File: src/rtl/ls_ctrl_pkg.sv
// Shared widths, opcode encodings and FSM states for the load/store controller.
package ls_ctrl_pkg;

  localparam int unsigned OP_WIDTH   = 4;
  localparam int unsigned DATA_WIDTH = 32;
  localparam int unsigned ROB_WIDTH  = 4;
  localparam int unsigned ADDR_WIDTH = 32;
  localparam int unsigned LEN_WIDTH  = 3;

  localparam logic [OP_WIDTH-1:0] OP_LB  = OP_WIDTH'(0);
  localparam logic [OP_WIDTH-1:0] OP_LH  = OP_WIDTH'(1);
  localparam logic [OP_WIDTH-1:0] OP_LW  = OP_WIDTH'(2);
  localparam logic [OP_WIDTH-1:0] OP_LBU = OP_WIDTH'(3);
  localparam logic [OP_WIDTH-1:0] OP_LHU = OP_WIDTH'(4);
  localparam logic [OP_WIDTH-1:0] OP_SB  = OP_WIDTH'(5);
  localparam logic [OP_WIDTH-1:0] OP_SH  = OP_WIDTH'(6);
  localparam logic [OP_WIDTH-1:0] OP_SW  = OP_WIDTH'(7);

  typedef enum logic [1:0] {
    LS_IDLE = 2'd0,
    LS_BUSY = 2'd1,
    LS_DROP = 2'd2
  } ls_state_e;

  function automatic logic is_store(input logic [OP_WIDTH-1:0] op);
    return (op == OP_SB) || (op == OP_SH) || (op == OP_SW);
  endfunction

endpackage

File: src/rtl/ls_ctrl_if.sv
// LSB issue, memory-controller and CDB signals of the load/store controller.
interface ls_ctrl_if;
  import ls_ctrl_pkg::*;

  logic                  rdy_lsb_in;
  logic [OP_WIDTH-1:0]   opcode_lsb_in;
  logic [DATA_WIDTH-1:0] vj_lsb_in;
  logic [DATA_WIDTH-1:0] vk_lsb_in;
  logic [DATA_WIDTH-1:0] imm_lsb_in;
  logic [ROB_WIDTH-1:0]  rob_id_lsb_in;
  logic                  idle_lsb_out;

  logic                  req_mc_out;
  logic                  wr_mc_out;
  logic [ADDR_WIDTH-1:0] addr_mc_out;
  logic [LEN_WIDTH-1:0]  len_mc_out;
  logic [31:0]           data_mc_out;
  logic                  done_mc_in;
  logic [31:0]           data_mc_in;

  logic                  refresh_rob_cdb_in;
  logic                  rdy_ls_cdb_out;
  logic [DATA_WIDTH-1:0] result_ls_cdb_out;
  logic [ROB_WIDTH-1:0]  rob_id_ls_cdb_out;

  modport slave (
    input  rdy_lsb_in, opcode_lsb_in, vj_lsb_in, vk_lsb_in, imm_lsb_in, rob_id_lsb_in,
    output idle_lsb_out,
    output req_mc_out, wr_mc_out, addr_mc_out, len_mc_out, data_mc_out,
    input  done_mc_in, data_mc_in,
    input  refresh_rob_cdb_in,
    output rdy_ls_cdb_out, result_ls_cdb_out, rob_id_ls_cdb_out
  );

  modport master (
    output rdy_lsb_in, opcode_lsb_in, vj_lsb_in, vk_lsb_in, imm_lsb_in, rob_id_lsb_in,
    input  idle_lsb_out,
    input  req_mc_out, wr_mc_out, addr_mc_out, len_mc_out, data_mc_out,
    output done_mc_in, data_mc_in,
    output refresh_rob_cdb_in,
    input  rdy_ls_cdb_out, result_ls_cdb_out, rob_id_ls_cdb_out
  );
endinterface

File: src/rtl/ls_ctrl_extend.sv
// Size decode and extension: sign/zero-extends load data, and for stores
// zero-extends (masks) the write data; also yields the byte count.
module ls_ctrl_extend
  import ls_ctrl_pkg::*;
(
  input  logic [OP_WIDTH-1:0]  i_op,
  input  logic [31:0]          i_data,
  output logic [31:0]          o_result,
  output logic [LEN_WIDTH-1:0] o_len
);

  always_comb begin
    o_result = i_data;
    o_len    = LEN_WIDTH'(4);
    case (i_op)
      OP_LB: begin
        o_result = {{24{i_data[7]}}, i_data[7:0]};
        o_len    = LEN_WIDTH'(1);
      end
      OP_LBU, OP_SB: begin
        o_result = {24'd0, i_data[7:0]};
        o_len    = LEN_WIDTH'(1);
      end
      OP_LH: begin
        o_result = {{16{i_data[15]}}, i_data[15:0]};
        o_len    = LEN_WIDTH'(2);
      end
      OP_LHU, OP_SH: begin
        o_result = {16'd0, i_data[15:0]};
        o_len    = LEN_WIDTH'(2);
      end
      default: ;
    endcase
  end

endmodule

File: src/rtl/ls_ctrl.sv
// Load/store controller: issues one sized memory access at a time and
// broadcasts the (extended) result on the load/store CDB.
module ls_ctrl
  import ls_ctrl_pkg::*;
(
  input  logic     clk_in,
  input  logic     rst_in,
  input  logic     rdy_in,
  ls_ctrl_if.slave bus
);

  ls_state_e             r_state, w_state_nxt;
  logic [OP_WIDTH-1:0]   r_op, w_op_nxt;
  logic [ROB_WIDTH-1:0]  r_rob, w_rob_nxt;
  logic                  r_req, w_req_nxt;
  logic                  r_wr, w_wr_nxt;
  logic [ADDR_WIDTH-1:0] r_addr, w_addr_nxt;
  logic [LEN_WIDTH-1:0]  r_len, w_len_nxt;
  logic [31:0]           r_data, w_data_nxt;
  logic                  r_cdb_rdy, w_cdb_rdy_nxt;
  logic [DATA_WIDTH-1:0] r_cdb_res, w_cdb_res_nxt;
  logic [ROB_WIDTH-1:0]  r_cdb_rob, w_cdb_rob_nxt;

  logic                  w_idle;
  logic [OP_WIDTH-1:0]   w_ext_op;
  logic [31:0]           w_ext_in;
  logic [31:0]           w_ext_res;
  logic [LEN_WIDTH-1:0]  w_ext_len;

  assign w_idle = (r_state == LS_IDLE);

  // One extender serves both directions: store-data masking while idle, load extension while busy.
  assign w_ext_op = w_idle ? bus.opcode_lsb_in : r_op;
  assign w_ext_in = w_idle ? bus.vk_lsb_in : bus.data_mc_in;

  ls_ctrl_extend u_ext (
    .i_op     (w_ext_op),
    .i_data   (w_ext_in),
    .o_result (w_ext_res),
    .o_len    (w_ext_len)
  );

  always_comb begin
    w_state_nxt   = r_state;
    w_op_nxt      = r_op;
    w_rob_nxt     = r_rob;
    w_req_nxt     = r_req;
    w_wr_nxt      = r_wr;
    w_addr_nxt    = r_addr;
    w_len_nxt     = r_len;
    w_data_nxt    = r_data;
    w_cdb_rdy_nxt = 1'b0;
    w_cdb_res_nxt = r_cdb_res;
    w_cdb_rob_nxt = r_cdb_rob;
    case (r_state)
      LS_IDLE: begin
        if (bus.rdy_lsb_in && !bus.refresh_rob_cdb_in) begin
          w_op_nxt    = bus.opcode_lsb_in;
          w_rob_nxt   = bus.rob_id_lsb_in;
          w_addr_nxt  = ADDR_WIDTH'(bus.vj_lsb_in + bus.imm_lsb_in);
          w_len_nxt   = w_ext_len;
          w_data_nxt  = w_ext_res;
          w_wr_nxt    = is_store(bus.opcode_lsb_in);
          w_req_nxt   = 1'b1;
          w_state_nxt = LS_BUSY;
        end
      end
      LS_BUSY: begin
        if (bus.done_mc_in) begin
          w_req_nxt   = 1'b0;
          w_state_nxt = LS_IDLE;
          // A completion landing in the flush cycle is never broadcast.
          if (!bus.refresh_rob_cdb_in) begin
            w_cdb_rdy_nxt = 1'b1;
            w_cdb_rob_nxt = r_rob;
            w_cdb_res_nxt = is_store(r_op) ? '0 : DATA_WIDTH'(w_ext_res);
          end
        end else if (bus.refresh_rob_cdb_in && !is_store(r_op)) begin
          w_state_nxt = LS_DROP;
        end
      end
      LS_DROP: begin
        if (bus.done_mc_in) begin
          w_req_nxt   = 1'b0;
          w_state_nxt = LS_IDLE;
        end
      end
      default: w_state_nxt = LS_IDLE;
    endcase
  end

  always_ff @(posedge clk_in or posedge rst_in) begin
    if (rst_in) begin
      r_state   <= LS_IDLE;
      r_op      <= '0;
      r_rob     <= '0;
      r_req     <= 1'b0;
      r_wr      <= 1'b0;
      r_addr    <= '0;
      r_len     <= '0;
      r_data    <= '0;
      r_cdb_rdy <= 1'b0;
      r_cdb_res <= '0;
      r_cdb_rob <= '0;
    end else if (rdy_in) begin
      r_state   <= w_state_nxt;
      r_op      <= w_op_nxt;
      r_rob     <= w_rob_nxt;
      r_req     <= w_req_nxt;
      r_wr      <= w_wr_nxt;
      r_addr    <= w_addr_nxt;
      r_len     <= w_len_nxt;
      r_data    <= w_data_nxt;
      r_cdb_rdy <= w_cdb_rdy_nxt;
      r_cdb_res <= w_cdb_res_nxt;
      r_cdb_rob <= w_cdb_rob_nxt;
    end
  end

  assign bus.idle_lsb_out      = w_idle;
  assign bus.req_mc_out        = r_req;
  assign bus.wr_mc_out         = r_wr;
  assign bus.addr_mc_out       = r_addr;
  assign bus.len_mc_out        = r_len;
  assign bus.data_mc_out       = r_data;
  assign bus.rdy_ls_cdb_out    = r_cdb_rdy;
  assign bus.result_ls_cdb_out = r_cdb_res;
  assign bus.rob_id_ls_cdb_out = r_cdb_rob;

endmodule

File: src/flat_wrapper.sv
// flat-port wrapper written by rule: the top's interface ports become plain ports
module ls_ctrl_flat import ls_ctrl_pkg::*;
  (clk_in, rst_in, rdy_in, bus_rdy_lsb_in, bus_opcode_lsb_in, bus_vj_lsb_in, bus_vk_lsb_in, bus_imm_lsb_in, bus_rob_id_lsb_in, bus_idle_lsb_out, bus_req_mc_out, bus_wr_mc_out, bus_addr_mc_out, bus_len_mc_out, bus_data_mc_out, bus_done_mc_in, bus_data_mc_in, bus_refresh_rob_cdb_in, bus_rdy_ls_cdb_out, bus_result_ls_cdb_out, bus_rob_id_ls_cdb_out);
  ls_ctrl_if bus_i ();
  input  logic clk_in;
  input  logic rst_in;
  input  logic rdy_in;
  input wire logic [$bits(bus_i.rdy_lsb_in)-1:0] bus_rdy_lsb_in;
  input wire logic [$bits(bus_i.opcode_lsb_in)-1:0] bus_opcode_lsb_in;
  input wire logic [$bits(bus_i.vj_lsb_in)-1:0] bus_vj_lsb_in;
  input wire logic [$bits(bus_i.vk_lsb_in)-1:0] bus_vk_lsb_in;
  input wire logic [$bits(bus_i.imm_lsb_in)-1:0] bus_imm_lsb_in;
  input wire logic [$bits(bus_i.rob_id_lsb_in)-1:0] bus_rob_id_lsb_in;
  output wire logic [$bits(bus_i.idle_lsb_out)-1:0] bus_idle_lsb_out;
  output wire logic [$bits(bus_i.req_mc_out)-1:0] bus_req_mc_out;
  output wire logic [$bits(bus_i.wr_mc_out)-1:0] bus_wr_mc_out;
  output wire logic [$bits(bus_i.addr_mc_out)-1:0] bus_addr_mc_out;
  output wire logic [$bits(bus_i.len_mc_out)-1:0] bus_len_mc_out;
  output wire logic [$bits(bus_i.data_mc_out)-1:0] bus_data_mc_out;
  input wire logic [$bits(bus_i.done_mc_in)-1:0] bus_done_mc_in;
  input wire logic [$bits(bus_i.data_mc_in)-1:0] bus_data_mc_in;
  input wire logic [$bits(bus_i.refresh_rob_cdb_in)-1:0] bus_refresh_rob_cdb_in;
  output wire logic [$bits(bus_i.rdy_ls_cdb_out)-1:0] bus_rdy_ls_cdb_out;
  output wire logic [$bits(bus_i.result_ls_cdb_out)-1:0] bus_result_ls_cdb_out;
  output wire logic [$bits(bus_i.rob_id_ls_cdb_out)-1:0] bus_rob_id_ls_cdb_out;
  assign bus_i.rdy_lsb_in = bus_rdy_lsb_in;
  assign bus_i.opcode_lsb_in = bus_opcode_lsb_in;
  assign bus_i.vj_lsb_in = bus_vj_lsb_in;
  assign bus_i.vk_lsb_in = bus_vk_lsb_in;
  assign bus_i.imm_lsb_in = bus_imm_lsb_in;
  assign bus_i.rob_id_lsb_in = bus_rob_id_lsb_in;
  assign bus_idle_lsb_out = bus_i.idle_lsb_out;
  assign bus_req_mc_out = bus_i.req_mc_out;
  assign bus_wr_mc_out = bus_i.wr_mc_out;
  assign bus_addr_mc_out = bus_i.addr_mc_out;
  assign bus_len_mc_out = bus_i.len_mc_out;
  assign bus_data_mc_out = bus_i.data_mc_out;
  assign bus_i.done_mc_in = bus_done_mc_in;
  assign bus_i.data_mc_in = bus_data_mc_in;
  assign bus_i.refresh_rob_cdb_in = bus_refresh_rob_cdb_in;
  assign bus_rdy_ls_cdb_out = bus_i.rdy_ls_cdb_out;
  assign bus_result_ls_cdb_out = bus_i.result_ls_cdb_out;
  assign bus_rob_id_ls_cdb_out = bus_i.rob_id_ls_cdb_out;
  ls_ctrl u_core (.clk_in(clk_in), .rst_in(rst_in), .rdy_in(rdy_in), .bus(bus_i));
endmodule
File: config.mk
export PLATFORM = ihp-sg13g2
export DESIGN_NAME = ls_ctrl_flat
export DESIGN_NICKNAME = d
export VERILOG_FILES = /design/src/rtl/ls_ctrl_pkg.sv /design/src/rtl/ls_ctrl_if.sv /design/src/rtl/ls_ctrl_extend.sv /design/src/rtl/ls_ctrl.sv /design/src/flat_wrapper.sv
export SDC_FILE = /design/constraint.sdc
export NUM_CORES = 1
export LEC_CHECK = 0
export ABC_CLOCK_PERIOD_IN_PS = 4600
export BUFFER_PORTS_ARGS = -buffer_cell sg13g2_buf_1
export CORE_ASPECT_RATIO = 0.9
export CORE_UTILIZATION = 45
export CTS_CLUSTER_SIZE = 5
export DETAILED_ROUTE_END_ITERATION = 10
export GPL_TIMING_DRIVEN = 0
export PLACE_DENSITY = 0.74
export REMOVE_ABC_BUFFERS = 1
export SLEW_MARGIN = 40
export SYNTH_ARGS = -nofsm -noshare
export SYNTH_HDL_FRONTEND = slang
export SYNTH_SLANG_ARGS = --single-unit
File: constraint.sdc
create_clock -name clk_in -period 4.6 [get_ports clk_in]
set_input_delay 0.23 -clock clk_in [delete_from_list [all_inputs] [get_ports clk_in]]
set_output_delay 0.23 -clock clk_in [all_outputs]
set_load 0.02 [all_outputs]
==> results.md, run 1 <==
- Status: complete, but fails checks
- Violated checks: max-fanout violations
- Total number of vias: 6123
- Tightest Hold Check Type: primary input to flip-flop
- Number of gates resized after cts: 0
- Final period util: 0.540
- Die H: 189 um
- RSZ-0062 raised after global routing: no
- Final slew viol count: 0
- Fillcell total: 1404
- CTS tree: done
- Area Growth Syn to Fin: 28.6%
- # clock sinks: 116
- Largest net degree at the start of global routing: 17
- Sw frac: 0.262
- Initial Util: 0.461
- Tapcells: 0
- Area contributors post-synth: dfrbpq_1, o21ai_1, mux2_1, nand2_1, xnor2_1
- Initial DRC count: 259
- First-pass detailed-route iteration total: 4
- Yosys Warn Count: 1
- Clock power share: 0.323
- First-pass GRT wire length: 44500 um
- VDD IR max: 3460 uV
- Crit end category: flip-flop
- Internal Power: 3290 uW
- Clk_skew: 0.00889 ns
- Seq cells post-synth: 116
- Cell accounting for the most synthesized area: dfrbpq_1
- Comb pwr share: 0.223
- Synth unique cells: 34
- Slew margin rel.: 0.888
- Most common cell in the netlist: o21ai_1
- Port bufs: 248
- Antenna violation net count after detailed routing: 0
- DP HPWL: 23700 um
- CTS Buf Count: 49
- Ys flop type: dfrbpq_1
- Sequential power share: 0.454
- Worst-path clk slew: 0.02 ns
- Vias in the first global route: 6373
- Worst-margin pin slew: 0.281 ns
- Routed vias/inst: 5.78
- Pleak: 0.755 uW
- GRT Total Usage: 0.0992
- Synth top cells by count: o21ai_1, dfrbpq_1, nand2_1
- # nets final: 1191
- IO Pins: 249
- RePlAce Congestion: 0.559
- Hold-fix buffers, CTS: 0
- Total core area: 25800 um2
- Max cap viols: 0
- Post-CTS Setup Bufs: 0
- Die ar.: 39100 um2
- Die Span X: 207 um
- Synth Cell Area: 11900 um2
- Clk Latency, worst-skew pair: 0.37 ns
- Seq/Total Area, Yosys: 0.477
- Overflow after GRT: 0
- Row cnt: 40
- TNS Setup: 0 ns
- WP data arrival: 2.71 ns
- CTS H-tree depth: 5
- WS Path Type: flip-flop to flip-flop
- Crit path launch type: flip-flop
- Initial antenna violation count: 0
- Worst endpoint required time: 4.82 ns
- Syn_area_per_cell: 16.4 um2
- CP Max Fanout: 8
- Longest Clk Path Bufs: 3
- Total wire length: 29300 um
- Hold_ws: 0.0585 ns
- Endpoints failing setup: 0
- Area share of the largest cell type after synthesis: 0.477
- Post-Syn Instances: 727
- Crit path time final: 2.48 ns
- Max-fanout violation count: 1
- Final Hold Violating Endpoints: 0
- Fraction of layout cells with a size suffix above 1: 0.0567
- NetSw: 1170 uW
- Residual DRC: 0
- Antenna fix cells: 0
- Root Buffer Master: buf_8
- Wire per inst: 27.7 um
- Fmax: 0.403 GHz
- Pwr Density: 291 nW/um2
[layout make-up]
class | instances | area, um2 | area share
Multi-Input combinational cell | 543 | 5650 | 0.369
Sequential cell | 116 | 5680 | 0.371
Clock buffer | 49 | 1500 | 0.0981
Timing Repair Buffer | 318 | 2310 | 0.151
Inverter | 21 | 116 | 0.00758
Clock inverter | 12 | 65.3 | 0.00426
[metal layers]
| metal | GRT usage | wire [um] |
|---|---|---|
| Metal4 | 0.000785 | 498 |
| Metal3 | 0.165 | 13800 |
| Metal5 | 0 | 1 |
| Metal2 | 0.237 | 15000 |
[placed cells by master, fill, tap and decap left out, drive strengths merged, types with 7 or more instances in the layout]
master	count
a21o	14
a21oi	60
a22oi	8
and2	14
buf	367
dfrbpq	116
inv	33
mux2	53
nand2	116
nand2b	7
nand3	14
nor2	31
nor3	13
o21ai	120
or2	14
xnor2	43
xor2	17
[sequential cells by signal (all words and copies together) (netlist names)]
name	count
u_core.r_state	2
u_core.bus.addr_mc_out	32
u_core.bus.rdy_ls_cdb_out	1
u_core.bus.req_mc_out	1
u_core.bus.data_mc_out	32
u_core.bus.wr_mc_out	1
u_core.r_op	4
u_core.r_rob	4
u_core.bus.rob_id_ls_cdb_out	4
u_core.bus.len_mc_out	3
u_core.bus.result_ls_cdb_out	32
[logic make-up (layout without fill, tap and decap cells)]
| group | after synthesis | in the layout | share of synthesized area |
|---|---|---|---|
| and+or+nand+nor | 224 | 224 | 0.154 |
| AOI/OAI and AO/OA | 206 | 206 | 0.166 |
| DFF | 116 | 116 | 0.477 |
| buffers and inverters | 68 | 400 | 0.0490 |
| xor gates and xnor gates | 60 | 60 | 0.0731 |
| muxes | 53 | 53 | 0.0807 |
[critical path: stages (launching register included)]
cell and delay [ns]:
dfrbpq_1 0.20, or2_1 0.13, buf_1 0.21, inv_2 0.08, buf_1 0.18, nor3_1 0.07, a21oi_1 0.11, or2_1 0.15
mux2_1 0.15, buf_1 0.19, inv_1 0.07, nor2_2 0.10, buf_1 0.20, buf_1 0.22, a21oi_1 0.14, o21ai_1 0.12
[through the flow]
step                      instances  worst slack [ns]   util  total power (uW)  instance area (um2)
after CTS                      1059              2.12  0.593              4490                15300
after global routing           1059              1.86  0.593              4670                15300
final                          1059              2.12  0.593              4460                15300
after detailed placement        998              2.12  0.532              3040                13800
after floorplan                 680              2.04      -              2630                11400
after global placement          928              1.05  0.513              3010                13200
[worst paths after layout]
kind,start,endpoint,slack [ns],depth (start not counted)
max,u_core.r_state[0],u_core.bus.result_ls_cdb_out[17],2.12,15
min reg2reg,u_core.bus.data_mc_out[11],u_core.bus.data_mc_out[11],0.28,2
max in group asynchronous,rst_in,u_core.bus.rdy_ls_cdb_out,3.66,6
max reg2reg,u_core.r_state[0],u_core.bus.result_ls_cdb_out[17],2.12,15
min in group asynchronous,rst_in,u_core.r_rob[3],0.36,4
min,bus_rob_id_lsb_in[1],u_core.r_rob[1],0.06,2
[power by group through the flow]
stage,combinational [uW],sequential (uW),clock [uW]
4_1_cts,1010,2030,1450
3_3_place_gp,974,2040,0
6_report,994,2030,1440
3_5_place_dp,1010,2040,0
5_1_grt,1090,2060,1510
2_1_floorplan,395,2230,0
Note: power is estimated with default switching activity, not from simulation.
==> inputs of run 2 (changes only) <==
ABC_AREA = 1   (was unset)
ABC_CLOCK_PERIOD_IN_PS = 2300   (was 4600)
clock period = 2.3 ns   (was 4.6 ns; I/O delays follow)
==> results.md, run 2 <==
- Die H: 188 um
- VDD IR max: 7590 uV
- Port bufs: 248
- Max cap viols: 0
- Ys flop type: dfrbpq_1
- Setup WS post-layout: 0.208 ns
- Post-Syn Instances: 752
- Die ar.: 38500 um2
- Row cnt: 40
- CTS tree: done
- Residual DRC: 0
- CP Buf/Inv Count: 9
- Placed instance area: 13700 um2
- Cell accounting for the most synthesized area: dfrbpq_1
- Final slew viol count: 0
- Final period util: 0.910
- Seq cells post-synth: 116
- Wire per inst: 24.9 um
- Pwr Density: 689 nW/um2
- Antenna violation net count after detailed routing: 0
- Total number of vias: 5965
- Largest delay share family, worst path: buffers and inverters
- WP data arrival: 2.33 ns
- Longest Clk Path Bufs: 3
- Worst endpoint required time: 2.54 ns
- Overflow after GRT: 0
- DP HPWL: 22500 um
- Routed vias/inst: 5.32
- Fmax: 0.478 GHz
- Synth Cell Area: 11700 um2
- Total core area: 25600 um2
- First-pass GRT wire length: 42100 um
- Root Buffer Master: buf_8
- Violated checks: max-fanout violations
- Fraction of layout cells with a size suffix above 1: 0.108
- CP Max Fanout: 8
- Crit path launch type: flip-flop
- CTS H-tree depth: 5
- Most common cell in the netlist: nand2_1
- Antenna fix cells: 0
- Most frequent cells in the layout: buf_1, nand2_1, dfrbpq_1, inv_1, o21ai_1
- Worst-path clk slew: 0.03 ns
- Synth top cells by count: nand2_1, dfrbpq_1, inv_1
- PnR Total Power: 10800 uW
- IO Pins: 249
- Vias in the first global route: 6252
- Die Span X: 205 um
- Commonest non-fill, non-tap cell in the layout: buf_1
- Area Growth Syn to Fin: 34.2%
- Cell chain of the critical path: nor2_1 > buf_4 > buf_4 > nor2_1 > nor3_2 > nand2_2 > buf_2 > buf_2 > buf_4 > inv_4 > buf_2 > buf_2 > buf_4 > mux2_1
- Slowest CP cell: dfrbpq_1
- Tapcells: 0
- Pleak: 0.733 uW
- Largest stage delay on the critical path: 0.19 ns
- Initial antenna violation count: 0
- Slew margin rel.: 0.897
- Syn_area_per_cell: 15.6 um2
- CTS Buf Count: 49
- Synth unique cells: 25
- Metal4 wire length: 199 um
- Area contributors post-synth: dfrbpq_1, mux2_1, nand2_1, o21ai_1, a21oi_1
- Total wire length: 28000 um
- GRT Total Usage: 0.0951
- WS Path Type: flip-flop to flip-flop
- Tightest Hold Check Type: primary input to flip-flop
- Endpoints failing setup: 0
- Crit path time final: 2.09 ns
- First-pass detailed-route iteration total: 4
- RePlAce Congestion: 0.555
- Max-fanout violation count: 1
- Finished Cell Area: 15700 um2
- Clk_skew: 0.0103 ns
- Area share of the largest cell type after synthesis: 0.486
- Largest net degree at the start of global routing: 17
- Yosys Warn Count: 1
- Initial DRC count: 254
- Fillcell total: 1329
- Clk Latency, worst-skew pair: 0.37 ns
- Seq/Total Area, Yosys: 0.486
- Total length of routed Metal3 wires: 13100 um
- Status: complete, but fails checks
- Initial Util: 0.457
- Worst-margin pin slew: 0.257 ns
- DRT Metal2 WL: 14700 um
- # clock sinks: 116
- Crit end category: flip-flop
- Pre-CTS setup slack: -0.573 ns
- # nets final: 1254
- Final Hold Violating Endpoints: 0
[run 2: worst min-delay path: cells and delay by family]
family	cells	cell delay, ns
xor+xnor	1	0.09
compound gates	1	0.07
simple gates	1	0.04
buf+inv	1	0.06
[run 2: cells by family after synthesis]
| family | after synthesis | synth area share |
|---|---|---|
| simple gates | 278 | 0.195 |
| xor+xnor | 34 | 0.0422 |
| compound gates | 144 | 0.117 |
| mux | 62 | 0.0962 |
| flops | 116 | 0.486 |
| buf+inv | 118 | 0.0635 |
[run 2: what timing repair did]
action | 4_1_cts | 5_1_grt
setup endpoints to repair | 58 | 44
resized for setup | 15 | 16
hold buffers | 11 | 2
setup buffers | 0 | 14
pin swaps | 0 | 8
endpoints found under the hold margin | 12 | 1
[run 2: path summary, 6_finish.rpt]
kind	end	cells after the start	slack, ns	from
hold / removal	u_core.bus.addr_mc_out[1]	4	0.05	bus_imm_lsb_in[0]
max in group asynchronous	u_core.bus.data_mc_out[4]	5	1.45	rst_in
min in group asynchronous	u_core.bus.rdy_ls_cdb_out	3	0.27	rst_in
hold reg to reg	u_core.bus.addr_mc_out[2]	2	0.29	u_core.bus.addr_mc_out[2]
setup reg to reg	u_core.bus.data_mc_out[30]	14	0.21	u_core.r_state[0]
setup / recovery	u_core.bus.data_mc_out[30]	14	0.21	u_core.r_state[0]
[run 2: where the power goes]
| group | internal [uW] | switching (uW) |
|---|---|---|
| combinational | 1440 | 2110 |
| clock | 2070 | 804 |
| sequential | 4090 | 300 |
[run 2: metal layers]
metal	track usage	part of all wire
Metal2	0.225	0.52
Metal3	0.161	0.47
Metal5	0	0.00064
Metal4	0	0.0071
[run 2: through the flow]
| step | hold slack [ns] | cells | TNS (ns) | utilization |
|---|---|---|---|---|
| floorplan | 0.214 | 722 | -116.57 | - |
| global placement | 0.277 | 970 | -331.04 | 0.517 |
| detailed placement | 0.284 | 1034 | -16.76 | 0.535 |
| CTS | 0.00318 | 1106 | 0 | 0.604 |
| global route | 0.0171 | 1122 | -0.0714 | 0.612 |
| finish | 0.0453 | 1122 | 0 | 0.612 |
[run 2: final cells by class]
cell class                      instances  area (um2)  area share
Sequential cell                       116        5680       0.362
Clock inverter                         12        65.3     0.00416
Timing Repair Buffer                  339        2660       0.169
Multi-Input combinational cell        518        5300       0.338
Clock buffer                           49        1500      0.0959
Inverter                               88         484      0.0309
==> inputs of run 3 (changes only) <==
CTS_CLUSTER_SIZE = 7   (was 5)
SYNTH_HIERARCHICAL = 1   (was unset)
==> results.md, run 3 <==
- WP data arrival: 2.39 ns
- Root Buffer Master: buf_8
- Max cap viols: 0
- Tapcells: 0
- CTS Buf Count: 49
- Fmax: 0.466 GHz
- CTS tree: done
- Final Util: 0.605
- Ys flop type: dfrbpq_1
- FF-to-FF Start: u_core/r_state[1]
- Status: complete, but fails checks
- Area contributors post-synth: dfrbpq_1, nand2_1, nor2_1, a21oi_1, mux2_1
- Most frequent cells in the layout: buf_1, nand2_1, dfrbpq_1, inv_1, nor2_1
- TNS Setup: 0 ns
- Syn_area_per_cell: 14.5 um2
- DP HPWL: 22900 um
- Hold_ws: 0.0581 ns
- Antenna fix cells: 0
- Overflow after GRT: 0
- CP Max Fanout: 8
- Synth Cell Area: 11800 um2
- Clk_skew: 0.00738 ns
- Internal Power: 7290 uW
- Area share of the largest cell type after synthesis: 0.480
- Pleak: 0.739 uW
- First-pass GRT wire length: 42700 um
- Final slew viol count: 0
- Initial Util: 0.459
- Longest Clk Path Bufs: 3
- Row cnt: 40
- Die Span X: 206 um
- Area occupied by multi-input gates: 5230 um2
- Crit end category: flip-flop
- Total wire length: 28300 um
- RSZ-0062 raised after global routing: no
- Setup WS post-layout: 0.154 ns
- Crit path launch type: flip-flop
- Seq cells post-synth: 116
- Fillcell total: 1386
- VDD IR max: 5810 uV
- GRT Total Usage: 0.0963
- Vias in the first global route: 6482
- Clock power share: 0.272
- Pwr Density: 675 nW/um2
- Worst-margin pin slew: 0.268 ns
- Worst endpoint required time: 2.54 ns
- Violated checks: max-fanout violations
- WS Path Type: flip-flop to flip-flop
- RePlAce Congestion: 0.559
- Sw frac: 0.307
- Worst-path clk slew: 0.02 ns
- CTS H-tree depth: 5
- Die ar.: 38900 um2
- Non-Filler Instances: 1166
- Wire per inst: 24.3 um
- Port bufs: 248
- Endpoints failing setup: 0
- NetSw: 3230 uW
- Antenna violation net count after detailed routing: 0
- Hold worst-path end: u_core/bus.data_mc_out[1]
- Yosys Warn Count: 5
- Register Area: 5680 um2
- Synth unique cells: 29
- Final Hold Violating Endpoints: 0
- Clk Latency, worst-skew pair: 0.36 ns
- Slew margin rel.: 0.893
- Die H: 189 um
- Tightest Hold Check Type: primary input to flip-flop
- Commonest non-fill, non-tap cell in the layout: buf_1
- Max-fanout violation count: 1
- Total number of vias: 6109
- Comb pwr share: 0.318
- Total core area: 25800 um2
- Cell accounting for the most synthesized area: dfrbpq_1
- Hold Path Origin: bus_vk_lsb_in[1]
- Synth top cells by count: nand2_1, dfrbpq_1, nor2_1
- Placed Cells incl. Taps: 1093
- Reg2Reg Setup Slack: 0.15 ns
- Pre-CTS setup slack: -0.562 ns
- Hold Path Depth: 4
- Initial DRC count: 264
- Routed vias/inst: 5.24
- Largest net degree at the start of global routing: 17
- # clock sinks: 116
- Post-Syn Instances: 815
- Crit path time final: 2.15 ns
- First-pass detailed-route iteration total: 4
- Area Growth Syn to Fin: 31.8%
- Worst-case reg-to-reg path depth: 12
- Most common cell in the netlist: nand2_1
- Fraction of layout cells with a size suffix above 1: 0.0943
- # nets final: 1298
- FF-to-FF End: u_core/r_rob[3]
- Seq/Total Area, Yosys: 0.480
- Final period util: 0.933
- Residual DRC: 0
- Initial antenna violation count: 0
- IO Pins: 249
- Sequential power share: 0.410
run 3: cell types whose count changed after synthesis, moves of 8 or more:
cell and change:
a21o_1 -16, a21oi_1 +26, buf_1 +9, inv_1 +14, mux2_1 -25, nand3_1 +18
nor2_1 +43, xnor2_1 +8, xor2_1 -10
run 3: final cells by class:
class,count,share of cell area
multi-input combinational,553,0.335
clock inverter,12,0.00419
timing repair buffer,331,0.162
inverter,105,0.0374
clock buffer,49,0.0965
sequential,116,0.364
run 3: how the worst max path moves through the flow:
stage / to / slack [ns] / cells after the start / start
after floorplan: u_core/bus.wr_mc_out / -2.79 / 7 / u_core/r_state[0]
after global placement: u_core/bus.wr_mc_out / -4.77 / 7 / u_core/r_state[1]
after detailed placement: u_core/r_rob[3] / -0.56 / 13 / u_core/r_state[0]
after CTS: u_core/r_rob[3] / 0.01 / 12 / u_core/r_state[0]
after global routing: u_core/bus.result_ls_cdb_out[11] / 0.05 / 15 / u_core/r_state[0]
final: u_core/r_rob[3] / 0.15 / 12 / u_core/r_state[1]
run 3: cell families after synthesis:
family | count (synthesis) | synth area share
and+or+nand+nor | 334 | 0.228
xor gates and xnor gates | 32 | 0.0393
DFF | 116 | 0.480
AOI/OAI and AO/OA | 150 | 0.117
muxes | 37 | 0.0567
buffers and inverters | 146 | 0.0785
run 3: through the flow:
stage,power [uW],cell area (um2)
floorplan,6550,11500
global placement,7670,13300
detailed placement,7670,13800
CTS,10600,15600
global route,11100,15600
finish,10500,15600
run 3: critical path, cell delays in order (launching register included):
cell and delay (ns):
dfrbpq_1 0.22, nor2_2 0.09, buf_4 0.13, buf_2 0.14
buf_2 0.14, a21oi_1 0.14, nand3b_1 0.16, nor2_2 0.16
buf_1 0.17, buf_1 0.19, buf_2 0.17, buf_2 0.15
mux2_1 0.19
run 3: per-layer routing:
layer	vias to the layer above	GRT usage	wire length, um	share of wire
Metal1	3366	-	-	-
Metal2	2677	0.227	15000	0.53
Metal3	66	0.163	12900	0.46
Metal4	0	0.000452	402	0.014
Metal5	-	0	0	0
run 3: repair_timing:
action,CTS,global route
setup endpoints to repair,100,57
cloned,0,0
gates resized for setup,10,5
hold buffers,11,0
hold endpoints to repair,11,0
pin swaps,1,1
setup buffers,1,1
run 3: power groups by stage:
stage / clock network [uW] / registers, uW / logic (uW)
final: 2870 / 4310 / 3350
after global routing: 3010 / 4380 / 3720
after CTS: 2890 / 4320 / 3390
after detailed placement: 0 / 4320 / 3340
after global placement: 0 / 4320 / 3350
after floorplan: 0 / 4780 / 1770
